`src/rtl/mc_ctrl_pkg.sv`:
```
// Shared encodings for the multicycle control unit: FSM states, opcodes,
// ALU operation codes and datapath mux selects.
package mc_ctrl_pkg;

  typedef enum logic [2:0] {
    S_IF     = 3'b000,
    S_ID     = 3'b001,
    S_EXE_LS = 3'b010,
    S_MEM    = 3'b011,
    S_WB_LD  = 3'b100,
    S_EXE_BR = 3'b101,
    S_EXE_AL = 3'b110,
    S_WB_AL  = 3'b111
  } state_e;

  localparam logic [5:0] OP_ADD  = 6'b000000;
  localparam logic [5:0] OP_SUB  = 6'b000001;
  localparam logic [5:0] OP_ADDI = 6'b000010;
  localparam logic [5:0] OP_OR   = 6'b010000;
  localparam logic [5:0] OP_AND  = 6'b010001;
  localparam logic [5:0] OP_ORI  = 6'b010010;
  localparam logic [5:0] OP_SLL  = 6'b011000;
  localparam logic [5:0] OP_SLT  = 6'b100110;
  localparam logic [5:0] OP_SW   = 6'b110000;
  localparam logic [5:0] OP_LW   = 6'b110001;
  localparam logic [5:0] OP_BEQ  = 6'b110100;
  localparam logic [5:0] OP_BNE  = 6'b110101;
  localparam logic [5:0] OP_J    = 6'b111000;
  localparam logic [5:0] OP_JR   = 6'b111001;
  localparam logic [5:0] OP_JAL  = 6'b111010;
  localparam logic [5:0] OP_HALT = 6'b111111;

  localparam logic [2:0] ALU_ADD = 3'd0;
  localparam logic [2:0] ALU_SUB = 3'd1;
  localparam logic [2:0] ALU_AND = 3'd2;
  localparam logic [2:0] ALU_OR  = 3'd3;
  localparam logic [2:0] ALU_SLT = 3'd4;
  localparam logic [2:0] ALU_SLL = 3'd5;

  localparam logic [1:0] PC_SRC_PC4  = 2'b00;
  localparam logic [1:0] PC_SRC_BR   = 2'b01;
  localparam logic [1:0] PC_SRC_JUMP = 2'b10;
  localparam logic [1:0] PC_SRC_REG  = 2'b11;

  localparam logic [1:0] REG_DST_RT  = 2'b00;
  localparam logic [1:0] REG_DST_RD  = 2'b01;
  localparam logic [1:0] REG_DST_R31 = 2'b10;

  localparam logic [1:0] EXT_ZERO  = 2'b00;
  localparam logic [1:0] EXT_SIGN  = 2'b01;
  localparam logic [1:0] EXT_SHAMT = 2'b10;

  // Immediate-form ALU ops write rt instead of rd.
  function automatic logic is_imm_op(input logic [5:0] op);
    return (op == OP_ADDI) || (op == OP_ORI);
  endfunction

endpackage

```
`src/rtl/mc_ctrl_decode.sv`:
```
// Combinational half of the control unit: datapath strobes and next state
// from the current state, opcode, ALU zero flag and qualified memory ready.
module mc_ctrl_decode
  import mc_ctrl_pkg::*;
#(
  parameter int OPW    = 6,
  parameter int ALUOPW = 3
) (
  input  state_e            state,
  input  logic [OPW-1:0]    opcode,
  input  logic              zero,
  input  logic              ready,
  input  logic              halted,
  output state_e            next_state,
  output logic              pc_we,
  output logic              ir_we,
  output logic              reg_we,
  output logic [1:0]        pc_src,
  output logic [1:0]        reg_dst,
  output logic              wr_data_sel,
  output logic              alu_src_a,
  output logic              alu_src_b,
  output logic [1:0]        ext_sel,
  output logic [ALUOPW-1:0] alu_op,
  output logic              mem_req,
  output logic              mem_we,
  output logic              mem_to_reg,
  output logic              retire,
  output logic              illegal_det,
  output logic              set_halt
);

  logic [5:0] op6;
  logic       upper_ok;

  assign op6      = opcode[5:0];
  assign upper_ok = ((opcode >> 6) == '0);

  // Per-state strobes; anything a state does not drive stays 0.
  always_comb begin
    next_state  = state;
    pc_we       = 1'b0;
    ir_we       = 1'b0;
    reg_we      = 1'b0;
    pc_src      = PC_SRC_PC4;
    reg_dst     = REG_DST_RT;
    wr_data_sel = 1'b0;
    alu_src_a   = 1'b0;
    alu_src_b   = 1'b0;
    ext_sel     = EXT_ZERO;
    alu_op      = '0;
    mem_req     = 1'b0;
    mem_we      = 1'b0;
    mem_to_reg  = 1'b0;
    retire      = 1'b0;
    illegal_det = 1'b0;
    set_halt    = 1'b0;
    case (state)
      S_IF: begin
        // A halted core parks here with the memory request dropped.
        if (!halted) begin
          mem_req = 1'b1;
          if (ready) begin
            ir_we      = 1'b1;
            pc_we      = 1'b1;
            next_state = S_ID;
          end
        end
      end
      S_ID: begin
        next_state = S_IF;
        if (!upper_ok) begin
          illegal_det = 1'b1;
        end else begin
          case (op6)
            OP_J: begin
              pc_we  = 1'b1;
              pc_src = PC_SRC_JUMP;
              retire = 1'b1;
            end
            OP_JR: begin
              pc_we  = 1'b1;
              pc_src = PC_SRC_REG;
              retire = 1'b1;
            end
            OP_JAL: begin
              pc_we       = 1'b1;
              pc_src      = PC_SRC_JUMP;
              reg_we      = 1'b1;
              reg_dst     = REG_DST_R31;
              wr_data_sel = 1'b1;
              retire      = 1'b1;
            end
            OP_HALT: begin
              set_halt = 1'b1;
              retire   = 1'b1;
            end
            OP_BEQ, OP_BNE: next_state = S_EXE_BR;
            OP_SW, OP_LW:   next_state = S_EXE_LS;
            OP_ADD, OP_SUB, OP_ADDI, OP_OR, OP_AND, OP_ORI, OP_SLL, OP_SLT:
              next_state = S_EXE_AL;
            default: illegal_det = 1'b1;
          endcase
        end
      end
      S_EXE_AL: begin
        next_state = S_WB_AL;
        case (op6)
          OP_SUB: alu_op = ALUOPW'(ALU_SUB);
          OP_ADDI: begin
            alu_op    = ALUOPW'(ALU_ADD);
            alu_src_b = 1'b1;
            ext_sel   = EXT_SIGN;
          end
          OP_OR:  alu_op = ALUOPW'(ALU_OR);
          OP_AND: alu_op = ALUOPW'(ALU_AND);
          OP_ORI: begin
            alu_op    = ALUOPW'(ALU_OR);
            alu_src_b = 1'b1;
            ext_sel   = EXT_ZERO;
          end
          OP_SLL: begin
            alu_op    = ALUOPW'(ALU_SLL);
            alu_src_a = 1'b1;
            ext_sel   = EXT_SHAMT;
          end
          OP_SLT: begin
            alu_op  = ALUOPW'(ALU_SLT);
            ext_sel = EXT_SIGN;
          end
          default: alu_op = ALUOPW'(ALU_ADD);
        endcase
      end
      S_WB_AL: begin
        reg_we     = 1'b1;
        reg_dst    = is_imm_op(op6) ? REG_DST_RT : REG_DST_RD;
        retire     = 1'b1;
        next_state = S_IF;
      end
      S_EXE_BR: begin
        // BNE inverts the sense of the zero flag.
        alu_op     = ALUOPW'(ALU_SUB);
        pc_src     = PC_SRC_BR;
        pc_we      = zero ^ (op6 == OP_BNE);
        retire     = 1'b1;
        next_state = S_IF;
      end
      S_EXE_LS: begin
        alu_op     = ALUOPW'(ALU_ADD);
        alu_src_b  = 1'b1;
        ext_sel    = EXT_SIGN;
        next_state = S_MEM;
      end
      S_MEM: begin
        mem_req = 1'b1;
        mem_we  = (op6 == OP_SW);
        if (ready) begin
          if (op6 == OP_SW) begin
            retire     = 1'b1;
            next_state = S_IF;
          end else begin
            next_state = S_WB_LD;
          end
        end
      end
      S_WB_LD: begin
        reg_we     = 1'b1;
        mem_to_reg = 1'b1;
        reg_dst    = REG_DST_RT;
        retire     = 1'b1;
        next_state = S_IF;
      end
      default: next_state = S_IF;
    endcase
  end

endmodule

```
`src/rtl/mc_ctrl_unit.sv`:
```
// Multicycle CPU control unit: state register, halt flag, illegal-opcode
// pulse and retired-instruction counter around the combinational decoder.
// Memory handshake: the unit holds mem_req high in IF/MEM and advances only
// in a cycle where mem_ready is high; with MEM_WAIT=0 every access completes
// in its first cycle.
module mc_ctrl_unit
  import mc_ctrl_pkg::*;
#(
  parameter int OPW      = 6,
  parameter int ALUOPW   = 3,
  parameter int CNTW     = 32,
  parameter int MEM_WAIT = 1
) (
  input  logic              clk,
  input  logic              reset,
  input  logic [OPW-1:0]    opcode,
  input  logic              zero,
  input  logic              mem_ready,
  output logic              pc_we,
  output logic              ir_we,
  output logic              reg_we,
  output logic [1:0]        pc_src,
  output logic [1:0]        reg_dst,
  output logic              wr_data_sel,
  output logic              alu_src_a,
  output logic              alu_src_b,
  output logic [1:0]        ext_sel,
  output logic [ALUOPW-1:0] alu_op,
  output logic              mem_req,
  output logic              mem_we,
  output logic              mem_to_reg,
  output logic              halted,
  output logic              illegal,
  output logic [CNTW-1:0]   retired,
  output logic [2:0]        dbg_state
);

  state_e state;
  state_e next_state;
  logic   ready;
  logic   retire;
  logic   illegal_det;
  logic   set_halt;

  // Ready is forced low while reset is held so no enable fires in reset.
  assign ready     = reset & ((MEM_WAIT != 0) ? mem_ready : 1'b1);
  assign dbg_state = state;

  mc_ctrl_decode #(
    .OPW    (OPW),
    .ALUOPW (ALUOPW)
  ) u_decode (
    .state       (state),
    .opcode      (opcode),
    .zero        (zero),
    .ready       (ready),
    .halted      (halted),
    .next_state  (next_state),
    .pc_we       (pc_we),
    .ir_we       (ir_we),
    .reg_we      (reg_we),
    .pc_src      (pc_src),
    .reg_dst     (reg_dst),
    .wr_data_sel (wr_data_sel),
    .alu_src_a   (alu_src_a),
    .alu_src_b   (alu_src_b),
    .ext_sel     (ext_sel),
    .alu_op      (alu_op),
    .mem_req     (mem_req),
    .mem_we      (mem_we),
    .mem_to_reg  (mem_to_reg),
    .retire      (retire),
    .illegal_det (illegal_det),
    .set_halt    (set_halt)
  );

  // State register plus sticky halt, one-cycle illegal pulse and retire count.
  always_ff @(posedge clk or negedge reset) begin
    if (!reset) begin
      state   <= S_IF;
      halted  <= 1'b0;
      illegal <= 1'b0;
      retired <= '0;
    end else begin
      state   <= next_state;
      illegal <= illegal_det;
      if (set_halt) halted <= 1'b1;
      if (retire) retired <= retired + CNTW'(1);
    end
  end

endmodule

```
`config.mk`:
```
export PLATFORM = asap7
export DESIGN_NAME = mc_ctrl_unit
export DESIGN_NICKNAME = d
export VERILOG_FILES = /design/src/rtl/mc_ctrl_pkg.sv /design/src/rtl/mc_ctrl_decode.sv /design/src/rtl/mc_ctrl_unit.sv
export SDC_FILE = /design/constraint.sdc
export NUM_CORES = 1
export LEC_CHECK = 0
export ABC_AREA = 0
export BUFFER_PORTS_ARGS = -buffer_cell BUFx4_ASAP7_75t_R
export CAP_MARGIN = 10
export CORE_ASPECT_RATIO = 1.5
export CORE_MARGIN = 1
export CORE_UTILIZATION = 55
export CORNER = TC
export DETAILED_ROUTE_END_ITERATION = 16
export PLACE_DENSITY = 0.82
export SLEW_MARGIN = 10
export SYNTH_ARGS = -nofsm -noshare
export SYNTH_HDL_FRONTEND = slang
export SYNTH_SLANG_ARGS = --single-unit
```
`constraint.sdc`:
```
# times in ps, capacitances in fF
create_clock -name clk -period 398 [get_ports clk]
set_clock_uncertainty 5 [all_clocks]
set_input_delay 39.8 -clock clk [delete_from_list [all_inputs] [get_ports clk]]
set_output_delay 39.8 -clock clk [all_outputs]
set_load 0.5 [all_outputs]
```
`asap7_excerpts/config.mk`:
```
# Excerpt of asap7/config.mk
# The design's config.mk overrides what is set with ?=.
export DONT_USE_CELLS          = *x1p*_ASAP7* *xp*_ASAP7*
export DONT_USE_CELLS          += SDF* ICG*
export IO_PLACER_H             ?= M4
export IO_PLACER_V             ?= M5
export PLACE_DENSITY ?= 0.60
export MIN_ROUTING_LAYER       ?= M2
export MIN_CLK_ROUTING_LAYER   ?= M4
export MAX_ROUTING_LAYER       ?= M7
```
`asap7_excerpts/tech.lef`:
```
# Excerpt of asap7/lef/asap7_tech_1x_201209.lef
LAYER M2
  TYPE ROUTING ;
  DIRECTION HORIZONTAL ;
  WIDTH 0.018 ;
  PITCH 0.045 0.036 ;
END M2
LAYER M3
  TYPE ROUTING ;
  DIRECTION VERTICAL ;
  PITCH 0.036 ;
  WIDTH 0.018 ;
END M3
LAYER M4
  TYPE ROUTING ;
  DIRECTION HORIZONTAL ;
  PITCH 0.048 ;
  WIDTH 0.024 ;
END M4
LAYER M5
  TYPE ROUTING ;
  DIRECTION VERTICAL ;
  PITCH 0.048 ;
  WIDTH 0.024 ;
END M5
LAYER M6
  TYPE ROUTING ;
  DIRECTION HORIZONTAL ;
  PITCH 0.064 ;
  WIDTH 0.032 ;
END M6
LAYER M7
  TYPE ROUTING ;
  DIRECTION VERTICAL ;
  PITCH 0.064 ;
  WIDTH 0.032 ;
  TYPE ROUTING ;
  DIRECTION VERTICAL ;
END M7
# Excerpt of asap7/lef/asap7sc7p5t_28_R_1x_220121a.lef
SITE asap7sc7p5t
  CLASS CORE ;
  SIZE 0.054 BY 0.270 ;
END asap7sc7p5t
```
`asap7_excerpts/setRC.tcl`:
```
# Excerpt of asap7/setRC.tcl
# kohm/um and fF/um, for estimates until the routed wires are extracted.
set_layer_rc -layer M2 -resistance 4.62311E-02 -capacitance 1.84542E-01
set_layer_rc -layer M3 -resistance 3.63251E-02 -capacitance 1.53955E-01
set_layer_rc -layer M4 -resistance 2.03083E-02 -capacitance 1.89434E-01
set_layer_rc -layer M5 -resistance 1.93005E-02 -capacitance 1.71593E-01
set_layer_rc -layer M6 -resistance 1.18619E-02 -capacitance 1.76146E-01
set_layer_rc -layer M7 -resistance 1.25311E-02 -capacitance 1.47030E-01
set_wire_rc -signal -resistance 3.23151E-02 -capacitance 1.73323E-01
set_wire_rc -clock -resistance 5.13971E-02 -capacitance 1.44549E-01
```
`asap7_excerpts/cells.lib`:
```
/* An excerpt, not the whole library; the values are those that the flow read. Cells: for some kinds
   of gate, the type with the most instances after synthesis of the first run. Some cells of the
   worst setup path after layout of the first run are included. Some of that path's arcs have their
   delay table, with only the index points near the path's slews and loads. Of an arc's conditions,
   only those that set its delay on the path are kept. All files have the units and conditions of
   the first. Other cells, attributes and tables are omitted. */
/* asap7/lib/NLDM/asap7sc7p5t_AO_RVT_TT_nldm_211120.lib.gz */
library (asap7sc7p5t_AO_RVT_TT_nldm_211120) {
  delay_model : table_lookup;
  capacitive_load_unit (1,ff);
  leakage_power_unit : "1pW";
  time_unit : "1ps";
  voltage_unit : "1V";
  input_threshold_pct_fall : 50;
  input_threshold_pct_rise : 50;
  nom_temperature : 25;
  nom_voltage : 0.7;
  output_threshold_pct_fall : 50;
  output_threshold_pct_rise : 50;
  slew_lower_threshold_pct_fall : 10;
  slew_lower_threshold_pct_rise : 10;
  slew_upper_threshold_pct_fall : 90;
  slew_upper_threshold_pct_rise : 90;
  operating_conditions (PVT_0P7V_25C) {
    process : 1;
    temperature : 25;
    voltage : 0.7;
  }
  lu_table_template (delay_template_7x7_x1) {
    variable_1 : input_net_transition;
    variable_2 : total_output_net_capacitance;
  }
  cell (AO221x1_ASAP7_75t_R) {
    area : 0.1458;
    pin (Y) {
      direction : output;
      function : "(A1 * A2) + (B1 * B2) + (C)";
      max_capacitance : 46.08;
      timing () {
        related_pin : "C";
        timing_sense : positive_unate;
        timing_type : combinational;
        when : "(A1 * !A2 * B1 * !B2)";
        cell_fall (delay_template_7x7_x1) {
          index_1 ("5, 10, 20");
          index_2 ("0.72, 1.44, 2.88");
          values ( \
            "29.3357, 32.9187, 38.8571", \
            "30.5744, 34.1732, 40.1273", \
            "33.0316, 36.6469, 42.5917" \
          );
        }
      }
    }
    pin (A1) {
      direction : input;
      capacitance : 0.47191;
    }
    pin (A2) {
      direction : input;
      capacitance : 0.437606;
    }
    pin (B1) {
      direction : input;
      capacitance : 0.517836;
    }
    pin (B2) {
      direction : input;
      capacitance : 0.484954;
    }
    pin (C) {
      direction : input;
      capacitance : 0.481658;
    }
  }
}
/* asap7/lib/NLDM/asap7sc7p5t_INVBUF_RVT_TT_nldm_220122.lib.gz */
library (asap7sc7p5t_INVBUF_RVT_TT_nldm_211120) {
  lu_table_template (delay_template_7x7_x1) {
    variable_1 : input_net_transition;
    variable_2 : total_output_net_capacitance;
  }
  cell (BUFx4_ASAP7_75t_R) {
    area : 0.10206;
    pin (Y) {
      direction : output;
      function : "A";
      max_capacitance : 184.32;
      timing () {
        related_pin : "A";
        timing_sense : positive_unate;
        timing_type : combinational;
        cell_fall (delay_template_7x7_x1) {
          index_1 ("10, 20");
          index_2 ("2.88, 5.76, 11.52");
          values ( \
            "27.8941, 31.5193, 37.4587", \
            "31.4725, 35.1102, 41.0524" \
          );
        }
      }
    }
    pin (A) {
      direction : input;
      capacitance : 0.538751;
    }
  }
  cell (INVx1_ASAP7_75t_R) {
    area : 0.04374;
    leakage_power () {
      value : 51.1588;
    }
    pin (Y) {
      direction : output;
      function : "!A";
      max_capacitance : 46.08;
      timing () {
        related_pin : "A";
        timing_sense : negative_unate;
        timing_type : combinational;
        cell_fall (delay_template_7x7_x1) {
          index_1 ("40, 80, 160, 320");
          index_2 ("2.88, 5.76, 11.52");
          values ( \
            "24.5832, 35.049, 53.655", \
            "33.1966, 47.1425, 68.0362", \
            "44.3655, 63.7283, 92.1292", \
            "58.5851, 85.3283, 124.678" \
          );
        }
      }
    }
    pin (A) {
      direction : input;
      capacitance : 0.619928;
    }
  }
}
/* asap7/lib/NLDM/asap7sc7p5t_OA_RVT_TT_nldm_211120.lib.gz */
library (asap7sc7p5t_OA_RVT_TT_nldm_211120) {
  lu_table_template (delay_template_7x7_x1) {
    variable_1 : input_net_transition;
    variable_2 : total_output_net_capacitance;
  }
  cell (OA211x2_ASAP7_75t_R) {
    area : 0.11664;
    pin (Y) {
      direction : output;
      function : "(A1 * B * C) + (A2 * B * C)";
      max_capacitance : 92.16;
      timing () {
        related_pin : "C";
        timing_sense : positive_unate;
        timing_type : combinational;
        when : "(A1 * A2 * B)";
        cell_fall (delay_template_7x7_x1) {
          index_1 ("10, 20, 40");
          index_2 ("1.44, 2.88");
          values ( \
            "38.6479, 42.7264", \
            "42.104, 46.1781", \
            "49.774, 53.8421" \
          );
        }
      }
    }
    pin (A1) {
      direction : input;
      capacitance : 0.488092;
    }
    pin (A2) {
      direction : input;
      capacitance : 0.516908;
    }
    pin (B) {
      direction : input;
      capacitance : 0.393812;
    }
    pin (C) {
      direction : input;
      capacitance : 0.404454;
    }
  }
}
/* asap7/lib/NLDM/asap7sc7p5t_SEQ_RVT_TT_nldm_220123.lib */
library (asap7sc7p5t_SEQ_RVT_TT_nldm_220123) {
  lu_table_template (delay_template_7x7) {
    variable_1 : input_net_transition;
    variable_2 : total_output_net_capacitance;
  }
  cell (DFFASRHQNx1_ASAP7_75t_R) {
    area : 0.37908;
    leakage_power () {
      value : 288.555;
    }
    pin (QN) {
      direction : output;
      function : "IQN";
      max_capacitance : 46.08;
      timing () {
        related_pin : "CLK";
        timing_sense : non_unate;
        timing_type : rising_edge;
        cell_rise (delay_template_7x7) {
          index_1 ("20, 40");
          index_2 ("5.76, 11.52, 23.04");
          values ( \
            "84.197, 108.496, 154.343", \
            "89.7751, 114.05, 160.054" \
          );
        }
      }
    }
    pin (CLK) {
      direction : input;
      capacitance : 0.462899;
    }
    pin (D) {
      direction : input;
      capacitance : 0.561679;
    }
    pin (RESETN) {
      direction : input;
      capacitance : 0.73979;
    }
    pin (SETN) {
      direction : input;
      capacitance : 1.07945;
    }
    ff (IQN,IQNN) {
      clear : "!SETN";
      clocked_on : "CLK";
      next_state : "!D";
      preset : "!RESETN";
    }
  }
}
/* asap7/lib/NLDM/asap7sc7p5t_SIMPLE_RVT_TT_nldm_211120.lib.gz */
library (asap7sc7p5t_SIMPLE_RVT_TT_nldm_211120) {
  lu_table_template (delay_template_7x7_x1) {
    variable_1 : input_net_transition;
    variable_2 : total_output_net_capacitance;
  }
  cell (AND3x1_ASAP7_75t_R) {
    area : 0.08748;
    pin (Y) {
      direction : output;
      function : "(A * B * C)";
      max_capacitance : 46.08;
      timing () {
        related_pin : "B";
        timing_sense : positive_unate;
        timing_type : combinational;
        cell_fall (delay_template_7x7_x1) {
          index_1 ("20, 40, 80, 160");
          index_2 ("2.88, 5.76, 11.52");
          values ( \
            "27.3335, 36.799, 55.5242", \
            "32.6509, 42.161, 60.903", \
            "39.8673, 49.4251, 68.2475", \
            "49.5903, 59.1919, 78.0458" \
          );
        }
      }
    }
    pin (A) {
      direction : input;
      capacitance : 0.589755;
    }
    pin (B) {
      direction : input;
      capacitance : 0.553015;
    }
    pin (C) {
      direction : input;
      capacitance : 0.55229;
    }
  }
  cell (OR3x1_ASAP7_75t_R) {
    area : 0.08748;
    leakage_power () {
      value : 98.7865;
    }
    pin (Y) {
      direction : output;
      function : "(A) + (B) + (C)";
      max_capacitance : 46.08;
    }
    pin (A) {
      direction : input;
      capacitance : 0.591509;
    }
    pin (B) {
      direction : input;
      capacitance : 0.553062;
    }
    pin (C) {
      direction : input;
      capacitance : 0.553348;
    }
  }
}
```
# --- Word level (Yosys, flattened, before mapping) ---
# Index checks and enable logic that the tools add are counted.
word_totals:
  regBits: 37
  in_bits: 10
  out_inout_bits: 55
  wordCells: 87
classes:
  add_sub_neg: 1
  eq_ne: 25
  mux: 39
  bitwise_logic: 2
  reduce_logical: 16
op_table:
  columns: ["operator", "count"]
  rows:
  - ["$eq A6 B6 Y1 const B", 9]
  - ["$add A32 B1 Y32 const B", 1]
  - ["$eq A6 B5 Y1 const B", 4]
  - ["$mux W1", 20]
  - ["$pmux W2 S2", 5]
  - ["$pmux W3 S6", 1]
  - ["$reduce_or A16 Y1", 1]
  - ["$pmux W3 S5", 1]
  - ["$reduce_or A2 Y1", 7]
  - ["$eq A3 B3 Y1 const B", 4]
  - ["$mux W3", 4]
  - ["$pmux W3 S3", 1]
  - ["$reduce_or A8 Y1", 1]
  - ["$eq A3 B2 Y1 const B", 2]
  - ["$eq A6 B1 Y1 const B", 1]
  - ["$eq A6 B2 Y1 const B", 1]
  - ["$logic_not A6 Y1", 1]
  - ["$ne A2 B2 Y1 const B", 3]
  - ["$pmux W1 S2", 3]
  - ["$pmux W1 S3", 2]
  - ["$pmux W3 S2", 1]
  - ["$reduce_or A3 Y1", 2]
  - ["$reduce_or A4 Y1", 1]
  - ["$eq A3 B1 Y1 const B", 1]
  - ["other kinds (6)", 6]

# --- Longest topological paths before layout ---
# Gate-level depths: netlist of the first run.
logic_depth:
  depth_word: 4
  depth_mapped: 8
  ltp_nobuf: 6

# --- Cells and area by module ---
# A second synthesis of the first run with hierarchy kept.
hier_totals:
  hier_cells: 256
  area_unflattened_um2: 35.327
by_module_without_submodules:
  columns: ["module", "instances", "cells_each", "area_per_inst_um2", "seq_area_each_um2"]
  rows:
  - ["mc_ctrl_unit", 1, 162, 26.098, 14.026]
  - ["mc_ctrl_decode", 1, 94, 9.229, 0.000]

# --- Worst setup path after synthesis of the first run ---
# Ideal clock, no wire load.
synth_path:
  path_type: "register -> register"
  startpoint: "register retired[0]"
  endpoint: "register retired[30]"
  setup_ps: 27.8
  t_arrival_ps: 302.2
  required_time_ps: 365.2
  setup_slack_ps: 63.0
  path_stages_with_launch: 8
  path_buffers: 1
  synth_period_minus_slack_ps: 335.0
  cell_sequence: "DFFASRHQNx1 OR4x1 OR4x1 BUFx4f NOR2x1 AND3x2 AND3x1 XNOR2x1"
synth_between:
  elab_chain_cells: 1
synth_lines:
  columns: ["element", "line", "text"]
  rows:
  - ["start: declaration", "mc_ctrl_unit.sv:34", "output logic [CNTW-1:0] retired,"]
  - ["start signal: assignment", "mc_ctrl_unit.sv:88", "if (retire) retired <= retired + CNTW'(1);"]
  - ["$add A32 B1 Y32", "mc_ctrl_unit.sv:88", null]
# Every way passes these cells.
# A chain may end at the register's enable or synchronous reset.

# --- Final worst setup path of the first run ---
layout_path:
  startpoint: "register state[0], in the netlist dbg_state[0]"
  endpoint: "output pc_we"
layout_between:
  elab_chain_cells: 2
  word_cells_on_any_way: 4
  classes_between: "eq/ne (2); mux (1); reduce/logical (1)"
layout_lines:
  columns: ["element", "line", "text"]
  rows:
  - ["start: declaration", "mc_ctrl_unit.sv:38", "state_e state;"]
  - ["start signal: assignment", "mc_ctrl_unit.sv:85", "state <= next_state;"]
  - ["$eq A3 B3 Y1 (tied with other cells)", "mc_ctrl_decode.sv:58", "case (state)"]
  - ["$pmux W1 S3 *", "mc_ctrl_decode.sv:58", null]
  - ["end: declaration", "mc_ctrl_unit.sv:19", "output logic pc_we,"]
# Mark *: on every way between the ends. The rest lies on a longest branch, timed or not.

# --- Use of the excerpt's cells after synthesis of the first run ---
synth_cell_usage:
  columns: ["cell_type", "count", "total_area_um2"]
  rows:
  - ["INVx1", 46, 2.012]
  - ["DFFASRHQNx1", 37, 14.026]
  - ["OR3x1", 20, 1.750]
  - ["AND3x1", 16, 1.400]
  - ["AO221x1", 2, 0.292]
  - ["OA211x2", 2, 0.233]
  - ["other types (24)", 147, 15.878]
  - ["total", 270, 35.590]

# --- Worst setup path after layout of the first run, arc by arc ---
# Extracted parasitics: loads include the wires, and delays are computed at the effective capacitance, not at the whole load.
layout_launch:
  path_type: "register -> output"
  launch_clock_arrival_ps: 49.5
layout_arcs:
  columns: ["cell_type", "pins", "edges", "input_wire_delay_ps", "input_slew_ps", "fanout", "load_fF", "arc_delay_ps", "t_out_ps"]
  rows:
  - ["DFFASRHQNx1", "CLK -> QN", "rise -> rise", 0.0, 28.4, 11, 8.16, 96.0, 145.4]
  - ["INVx1", "A -> Y", "rise -> fall", 1.3, 86.5, 5, 3.97, 39.3, 186.1]
  - ["AND3x1", "B -> Y", "fall -> fall", 0.3, 47.9, 6, 4.09, 37.7, 224.1]
  - ["OA211x2", "C -> Y", "fall -> fall", 0.5, 33.1, 2, 1.33, 46.8, 271.4]
  - ["AO221x1", "C -> Y", "fall -> fall", 0.1, 14.9, 1, 0.79, 32.1, 303.6]
  - ["BUFx4", "A -> Y", "fall -> fall", 0.1, 12.6, 1, 0.79, 26.2, 329.9]
layout_path_end:
  t_arrival_ps: 330.0
  required_time_ps: 353.2
  setup_slack_ps: 23.2

==> key figures, run 1 <==
Run status
  • Status: completed

Critical path
  • Cells along the critical path: INVx1 -> AND3x1 -> OA211x2 -> AO221x1 -> BUFx4
  • R2r setup slk: 51 ps
  • CP required: 353 ps
  • Worst setup SP type: flip-flop
  • Critical path endpoint: pc_we
  • Max incr delay on CP: 96 ps
  • FF-to-FF Start: retired[0]
  • CP Depth: 5
  • Buf+Inv Stages, Crit Path: 2
  • CP Max Fanout: 11
  • R2R Path End: retired[28]
  • WS Path Type: reg -> out
  • Slowest cell on the critical path: DFFASRHQNx1
  • CP endpoint kind: output pin
  • Reg2Reg Depth: 6
  • CP Launch Point: dbg_state[0]
  • Arr. time, crit path: 330 ps
  • Top delay family on crit path: flip-flops

Synthesis
  • Asr flop ratio synth: 1.00
  • Ys Warns: 1
  • Adder-Cell Fraction of Synth Area: 0
  • Xor-xnor portion of the synthesized cell area: 0.102
  • Synth Area per Inst: 0.132 um^2
  • Sequential area share after synthesis: 0.394
  • Fraction of the mapped netlist area in simple logic gates: 0.269
  • Post-synth top area share: 0.394
  • Post-synth top area cell: DFFASRHQNx1
  • Count leader, synth: INVx1
  • Largest cells by area after synthesis: DFFASRHQNx1 39%, XNOR2x2 6.3%, INVx1 5.7%, OR3x1 4.9%, OR4x1 4.6%
  • Ys flop type: DFFASRHQNx1
  • Synthesized area: 35.6 um^2
  • Largest family of logic cells by synthesized area: simple AND/OR/NAND/NOR gates
  • Register bit total from synthesis: 37
  • Cell count after synthesis: 270
  • Top cells by count, synth: 46 x INVx1, 37 x DFFASRHQNx1, 20 x OR3x1
  • Compound-cell area share of the yosys netlist: 0.134
  • Count of cell types in the netlist: 30

Global route
  • Largest net degree at the start of global routing: 39
  • GRT overflow: 0
  • Vias in the first global route: 2544
  • Global-route wire length before repair: 1.12 mm
  • Total GRT Usage: 0.0843

Clocking
  • Setup repair bufs after CTS: 0
  • Clock Sinks: 37
  • # resized after CTS: 0
  • Clock root buffer: BUFx2
  • Htree depth: 2
  • Total CTS buffers: 5
  • Max Root-Sink Buffers: 2
  • CTS tree: built
  • Clock transition at path regs: 32 ps
  • Clock latency on the worst-skew pair: 52 ps
  • CTS Hold Buffers Added: 0

Routing
  • Post-DR wirelength/cell: 1.58 um
  • Vias per std cell: 6.23
  • Routed wl M3: 389 um
  • TritonRoute pass-1 iters: 3
  • M4 WL post-DR: 54 um
  • Top Layer Used: M5
  • M2 wire length: 205 um
  • Initial DRC count: 38
  • Post-DRT Antenna Nets: 0
  • DRC: 0
  • Final wirelength: 688 um
  • Total number of vias: 2717

Cells and area
  • Fin area: 45.2 um^2
  • Share of cells above drive strength 1: 0.324
  • Nets: 375
  • Fillers: 370
  • ANT cells: 0
  • Syn-to-layout area delta: 27.0%

Timing
  • Final number of max-transition violations: 0
  • RSZ-0062 raised after global routing: no
  • Period utilisation layout: 0.942
  • Fmax: 2670 MHz
  • Slew headroom: 0.649
  • Slew @ Worst Pin: 112 ps
  • Final hold vios: 0
  • Finish-stage setup viols: 0
  • Tmin final: 375 ps
  • Post-route setup TNS: 0 ps

Die
  • Die height: 11.9 um
  • Rows: 36
  • Num ports: 65
  • Std-Cell Core Area: 63.5 um^2
  • Die area: 102 um^2
  • Initial Util: 0.560
  • Die Span X: 8.57 um

Placement
  • RD Place Congestion: 0.567
  • Dpl cell area: 44.6 um^2
  • HPWL after DPL: 571 um
  • Port Buf Inserts: 64

Pwr
  • Max VDD drop: 2.04 mV
  • Pwr Density: 8730 mW/mm^2
  • Leak: 0.0405 uW

Hold path
  • Hold WC Path Type: in -> async

Job
  • Max cap viols: 0
## how the worst min path moves through the flow
stage / startpoint / endpoint / cells after the start
3_5_place_dp: retired[30] / retired[30] / 1
5_1_grt: reset / retired[18] / 2
3_3_place_gp: retired[30] / retired[30] / 1
2_1_floorplan: reset / dbg_state[0] / 0
6_report: reset / retired[10] / 2
4_1_cts: reset / retired[18] / 2
## power by group
part           internal (uW)  switching, uW  total (uW)
registers                122           24.8         147
clock network           23.4           32.5        55.9
logic                    103           88.6         192
## sequential cells by signal, indices dropped and copies added (netlist names)
| register | flops |
|---|---|
| halted | 1 |
| dbg_state | 3 |
| illegal | 1 |
| retired | 32 |
## cells by family after synthesis
group                  count (synthesis)
AO/OA/AOI/OAI                         45
buffers and inverters                 62
XOR/XNOR                              22
AND/OR/NAND/NOR                      103
flip-flops                            37
other                                  1
## routing by layer
layer | up-vias | GRT usage
M1 | 1027 | -
M5 | 0 | 0.0374
M6 | 0 | 0
M7 | - | 0
M4 | 47 | 0.0234
M2 | 1487 | 0.147
M3 | 156 | 0.201
## cells in the final DEF (no fill, tap or decap), types with 10 or more instances in the layout
cell | synthesis | final
AND2x2 | 13 | 13
TIEHIx1 | 1 | 37
NOR2x1 | 10 | 10
XNOR2x2 | 14 | 14
AO21x1 | 18 | 18
NAND2x1 | 12 | 12
AND3x1 | 16 | 16
INVx1 | 46 | 46
OR3x1 | 20 | 20
DFFASRHQNx1 | 37 | 37
OR4x1 | 16 | 16
BUFx4 | 0 | 64
## worst reg2reg max path, stage delays in order, from the launching register on
cell and delay [ps]:
DFFASRHQNx1 79, OR4x1 53, OR4x1 62, OR2x2 45, OR4x1 45, OA21x2 28, AOI21x1 12
## area by class of cell
class / count / area, um^2 / area share
tie: 37 / 1.62 / 0.0358
clock buffer: 6 / 0.569 / 0.0126
tap: 72 / 2.10 / 0.0465
sequential: 37 / 14.0 / 0.310
inverter: 46 / 2.01 / 0.0445
multi-input combinational: 170 / 18.0 / 0.398
timing repair buffer: 68 / 6.88 / 0.152
## per-stage QoR
step | cells | utilization | hold slack (ps) | power (uW) | worst slack, ps
after floorplan | 306 | - | 13.6 | 280 | 63.0
after global placement | 430 | 0.702 | 54.1 | 341 | 58.9
after detailed placement | 430 | 0.702 | 57.1 | 342 | 55.0
after CTS | 436 | 0.711 | 19.0 | 397 | 22.4
after global routing | 436 | 0.711 | 19.3 | 409 | 10.3
final | 436 | 0.711 | 17.3 | 394 | 23.2
(Power assumes the default switching activity.)
==> inputs of run 2 (changes only) <==
- CORE_UTILIZATION: 55 -> 40
- PLACE_DENSITY: 0.82 -> unset
==> run 2 against run 1 <==
  * Sequential share of layout area decreased by 0.57 points
  * Global-route usage decreased by 1.3 points
  * Die area increased by 29%
  * Register-to-register slack about the same
  * Critical path depth unchanged
  * Clock power increased by 54%
  * First-iteration DRC count increased by 55%
  * Setup slack improved by 14 ps
  * Combinational power about the same
  * Maximum frequency increased by 3.9%
  * Critical path type unchanged
  * Largest cell class unchanged
==> key figures, run 2 (same netlist as run 1, synthesis figures left out) <==
Run status
  • Status: completed (unchanged)

Routing
  • Vias per std cell: 5.82 (was 6.23)
  • Routed wl M3: 426 um (was 389 um)
  • Post-DRT Antenna Nets: 0 (unchanged)
  • Post-DR wirelength/cell: 1.64 um (was 1.58 um)
  • Final wirelength: 740 um (was 688 um)
  • TritonRoute pass-1 iters: 4 (was 3)
  • M2 wire length: 239 um (was 205 um)
  • M4 WL post-DR: 44 um (was 54 um)
  • Total number of vias: 2619 (was 2717)
  • DRC: 0 (unchanged)
  • Initial DRC count: 59 (was 38)

Die
  • Die height: 13.6 um (was 11.9 um)
  • Rows: 42 (was 36)
  • Num ports: 65 (unchanged)
  • Die Span X: 9.70 um (was 8.57 um)
  • Initial Util: 0.409 (was 0.560)
  • Die area: 131 um^2 (was 102 um^2)
  • Std-Cell Core Area: 87.0 um^2 (was 63.5 um^2)

Timing
  • Fmax: 2770 MHz (was 2670 MHz)
  • Finish-stage setup viols: 0 (unchanged)
  • Period utilisation layout: 0.906 (was 0.942)
  • Final number of max-transition violations: 0 (unchanged)
  • Slew @ Worst Pin: 121 ps (was 112 ps)
  • Final hold vios: 0 (unchanged)
  • Slew headroom: 0.621 (was 0.649)
  • RSZ-0062 raised after global routing: no (unchanged)
  • Post-route setup TNS: 0 ps (unchanged)
  • Tmin final: 361 ps (was 375 ps)

Global route
  • GRT overflow: 0 (unchanged)
  • Total GRT Usage: 0.0714 (was 0.0843)
  • Largest net degree at the start of global routing: 39 (unchanged)
  • Global-route wire length before repair: 1.20 mm (was 1.12 mm)
  • Vias in the first global route: 2555 (was 2544)

Cells and area
  • Largest register FFs: 32 (unchanged)
  • Nets: 375 (unchanged)
  • Post-layout util: 0.529 (was 0.711)
  • Biggest register: retired (unchanged)
  • Syn-to-layout area delta: 29.3% (was 27.0%)
  • ANT cells: 0 (unchanged)
  • Fin area: 46.0 um^2 (was 45.2 um^2)
  • Fillers: 527 (was 370)
  • Commonest cells after routing, fill and taps aside: 69 x BUFx4, 46 x INVx1, 37 x DFFASRHQNx1, 37 x TIEHIx1, 20 x OR3x1 (was 64 x BUFx4, 46 x INVx1, 37 x DFFASRHQNx1, 37 x TIEHIx1, 20 x OR3x1)
  • Most common cell after layout, fill and taps aside: BUFx4 (unchanged)
  • Share of cells above drive strength 1: 0.328 (was 0.324)

Clocking
  • Clock root buffer: BUFx4 (was BUFx2)
  • CTS tree: built (unchanged)
  • Setup repair bufs after CTS: 0 (unchanged)
  • Clock Sinks: 37 (unchanged)
  • Htree depth: 2 (unchanged)
  • Max Root-Sink Buffers: 2 (unchanged)
  • CTS Hold Buffers Added: 0 (unchanged)
  • # resized after CTS: 0 (unchanged)
  • Total CTS buffers: 5 (unchanged)
  • Clock latency on the worst-skew pair: 57 ps (was 52 ps)
  • Clock transition at path regs: 24 ps (was 32 ps)

Pwr
  • Final Total Pwr: 424 uW (was 394 uW)
  • Leak: 0.0412 uW (was 0.0405 uW)
  • Pwr Density: 9220 mW/mm^2 (was 8730 mW/mm^2)
  • Max VDD drop: 3.40 mV (was 2.04 mV)

Critical path
  • WS Path Type: reg -> out (unchanged)
  • Worst setup SP type: flip-flop (unchanged)
  • CP Max Fanout: 7 (was 11)
  • CP required: 353 ps (about the same)
  • Arr. time, crit path: 316 ps (was 330 ps)
  • CP endpoint kind: output pin (unchanged)
  • Reg2Reg Depth: 6 (unchanged)

Placement
  • RD Place Congestion: 0.539 (was 0.567)
  • Dpl cell area: 45.0 um^2 (was 44.6 um^2)
  • Port Buf Inserts: 64 (unchanged)
  • HPWL after DPL: 605 um (was 571 um)

Job
  • Max cap viols: 0 (unchanged)

Hold path
  • Hold WC Path Type: in -> async (unchanged)
run 2: cell count changes in the layout (fill, tap and decap cells not counted), sizes merged:
cell / delta
BUF: +2
run 2: final timing paths:
path / start / to / slack [ps]
min reg2reg: retired[30] / retired[30] / 55
max reg2reg: retired[0] / retired[28] / 53
max in group asynchronous: reset / retired[26] / 338
min: reset / retired[24] / 11
max: dbg_state[0] / pc_we / 37
min in group clk: opcode[2] / illegal / 37
run 2: cell type report:
class | instances | area, um^2 | share of cell area
multi-input cells | 170 | 18.0 | 0.391
well taps | 84 | 2.45 | 0.0532
inverters | 46 | 2.01 | 0.0437
repair buffers | 68 | 6.88 | 0.150
flip-flops and latches | 37 | 14.0 | 0.305
clock buffers | 8 | 1.06 | 0.0231
tie cells | 37 | 1.62 | 0.0352
run 2: critical path: stages (launching register included):
cell         delay [ps]
DFFASRHQNx1          81
INVx1                35
AND3x1               38
OA211x2              47
AO221x1              32
BUFx4                26
run 2: stage by stage:
step,instances,hold WS (ps),setup slack (ps)
CTS,450,18.8,34.4
floorplan,306,13.6,63.0
detailed placement,442,53.8,55.1
global route,450,13.5,24.2
finish,450,10.9,37.4
global placement,442,53.9,60.4
run 2: where the power goes:
group          internal (uW)  switching, uW  leakage [uW]
registers                122           22.5       0.00684
clock network           49.9           36.0       0.00138
logic                    103           91.0        0.0330
total                    275            149        0.0412
run 2: metal layers:
| metal | vias up | share of wire | global-route usage |
|---|---|---|---|
| M4 | 37 | 0.059 | 0.0206 |
| M3 | 129 | 0.58 | 0.169 |
| M1 | 1033 | - | - |
| M7 | - | 0 | 0 |
| M2 | 1420 | 0.32 | 0.127 |
| M6 | 0 | 0 | 0 |
| M5 | 0 | 0.041 | 0.0289 |
==> inputs of run 3 (changes only) <==
- GPL_ROUTABILITY_DRIVEN: unset -> 0
- RECOVER_POWER: unset -> 50
==> run 3 against run 2 <==
  * Via count is the same
  * Global-route usage is the same
  * Register-to-register slack is essentially flat
  * Sequential power is essentially flat
  * Clock power is essentially flat
  * Flip-flop and latch count is the same
  * Worst hold slack gained 15 ps
  * Largest cell class unchanged
  * Largest power group unchanged
==> key figures, run 3 (same netlist as run 1, synthesis figures left out) <==
Run status
  • Status: completed (unchanged)

Pwr
  • Pwr Density: 9220 mW/mm^2 (about the same)
  • Leak: 0.0412 uW (about the same)
  • Final Total Pwr: 424 uW (about the same)
  • Max VDD drop: 3.40 mV (about the same)

Placement
  • HPWL after DPL: 605 um (unchanged)
  • Place WS: 55.1 ps (unchanged)
  • Port Buf Inserts: 64 (unchanged)

Die
  • Initial Util: 0.409 (unchanged)
  • Std-Cell Core Area: 87.0 um^2 (unchanged)
  • Die Span X: 9.70 um (unchanged)
  • Die height: 13.6 um (unchanged)
  • Num ports: 65 (unchanged)
  • Die area: 131 um^2 (unchanged)
  • Rows: 42 (unchanged)

Timing
  • Slew headroom: 0.468 (was 0.621)
  • Tmin final: 361 ps (unchanged)
  • Worst setup margin: 37.4 ps (unchanged)
  • Final hold vios: 0 (unchanged)
  • RSZ-0062 raised after global routing: no (unchanged)
  • Period utilisation layout: 0.906 (unchanged)
  • Post-route setup TNS: 0 ps (unchanged)
  • Finish-stage setup viols: 0 (unchanged)
  • Final number of max-transition violations: 0 (unchanged)
  • Fmax: 2770 MHz (unchanged)
  • Slew @ Worst Pin: 170 ps (was 121 ps)

Clocking
  • Clock Sinks: 37 (unchanged)
  • Clock root buffer: BUFx4 (unchanged)
  • CTS tree: built (unchanged)
  • Htree depth: 2 (unchanged)
  • Max Root-Sink Buffers: 2 (unchanged)
  • Setup repair bufs after CTS: 0 (unchanged)
  • CTS Hold Buffers Added: 0 (unchanged)
  • Clock latency on the worst-skew pair: 57 ps (about the same)
  • Total CTS buffers: 5 (unchanged)
  • Clock transition at path regs: 24 ps (about the same)
  • # resized after CTS: 0 (unchanged)

Routing
  • Post-DRT Antenna Nets: 0 (unchanged)
  • TritonRoute pass-1 iters: 4 (unchanged)
  • Final wirelength: 740 um (unchanged)
  • Total number of vias: 2619 (unchanged)
  • Vias per std cell: 5.82 (unchanged)
  • Post-DR wirelength/cell: 1.64 um (unchanged)
  • DRC: 0 (unchanged)
  • Initial DRC count: 59 (unchanged)

Cells and area
  • Biggest register: retired (unchanged)
  • ANT cells: 0 (unchanged)
  • Post-layout util: 0.529 (about the same)
  • FF/Latch Area: 14.0 um^2 (unchanged)
  • Area of the multi-input gates: 18.0 um^2 (unchanged)
  • Commonest cells after routing, fill and taps aside: 69 x BUFx4, 46 x INVx1, 37 x DFFASRHQNx1, 37 x TIEHIx1, 20 x OR3x1 (unchanged)
  • Largest register FFs: 32 (unchanged)
  • Most common cell after layout, fill and taps aside: BUFx4 (unchanged)
  • Syn-to-layout area delta: 29.3% (about the same)
  • Nets: 375 (unchanged)
  • Fillers: 527 (unchanged)
  • Share of cells above drive strength 1: 0.328 (unchanged)

Critical path
  • R2R Path End: retired[28] (unchanged)
  • R2r setup slk: 53 ps (about the same)
  • Arr. time, crit path: 316 ps (about the same)
  • CP endpoint kind: output pin (unchanged)
  • Reg2Reg Depth: 6 (unchanged)
  • WS Path Type: reg -> out (unchanged)
  • CP Max Fanout: 7 (unchanged)
  • FF-to-FF Start: retired[0] (unchanged)
  • Worst setup SP type: flip-flop (unchanged)
  • CP required: 353 ps (about the same)

Global route
  • Vias in the first global route: 2555 (unchanged)
  • Total GRT Usage: 0.0714 (unchanged)
  • Global-route wire length before repair: 1.20 mm (unchanged)
  • GRT overflow: 0 (unchanged)
  • Largest net degree at the start of global routing: 39 (unchanged)

Job
  • Max cap viols: 0 (unchanged)

Hold path
  • Hold WC Path Type: in -> async (unchanged)
-- run 3: cell count changes in the layout (fill, tap and decap cells not counted) --
cell,change
BUFx2,+1
BUFx3,-1
-- run 3: worst max-delay path by stage --
stage	startpoint	end	slack [ps]	cells past startpoint
2_1_floorplan	retired[0]	retired[30]	63	7
3_3_place_gp	retired[0]	retired[28]	60	6
3_5_place_dp	retired[0]	retired[30]	55	6
4_1_cts	dbg_state[0]	pc_we	34	5
5_1_grt	dbg_state[0]	pc_we	24	5
6_report	dbg_state[0]	pc_we	37	5
-- run 3: cell type report --
type                    instances  area share
well taps                      84      0.0532
repair buffers                 68       0.149
inverters                      46      0.0437
multi-input cells             170       0.391
flip-flops and latches         37       0.305
clock buffers                   8      0.0231
tie cells                      37      0.0352
-- run 3: report_power, final --
part           internal [uW]  total (uW)  switching (uW)
clock                   49.9        85.9            36.0
combinational            103         194            91.0
sequential               122         145            22.5
total                    275         424             149
-- run 3: through the flow --
step                      area (um^2)  hold slack, ps  instances
final                            46.0            25.6        450
after CTS                        46.0            18.8        450
after global placement           45.0            53.9        442
after global routing             46.0            30.0        450
after floorplan                  37.2            13.6        306
after detailed placement         45.0            53.8        442
-- run 3: worst max-delay path: stages (launching register included) --
cell	delay, ps
DFFASRHQNx1	81
INVx1	35
AND3x1	38
OA211x2	47
AO221x1	32
BUFx4	26
-- run 3: routing by layer --
layer | vias to the layer above | routed length (um) | part of all wire | track usage
M7 | - | 0 | 0 | 0
M6 | 0 | 0 | 0 | 0
M5 | 0 | 30 | 0.041 | 0.0289
M4 | 37 | 44 | 0.059 | 0.0206
M3 | 129 | 426 | 0.58 | 0.169
M2 | 1420 | 239 | 0.32 | 0.127
M1 | 1033 | - | - | -
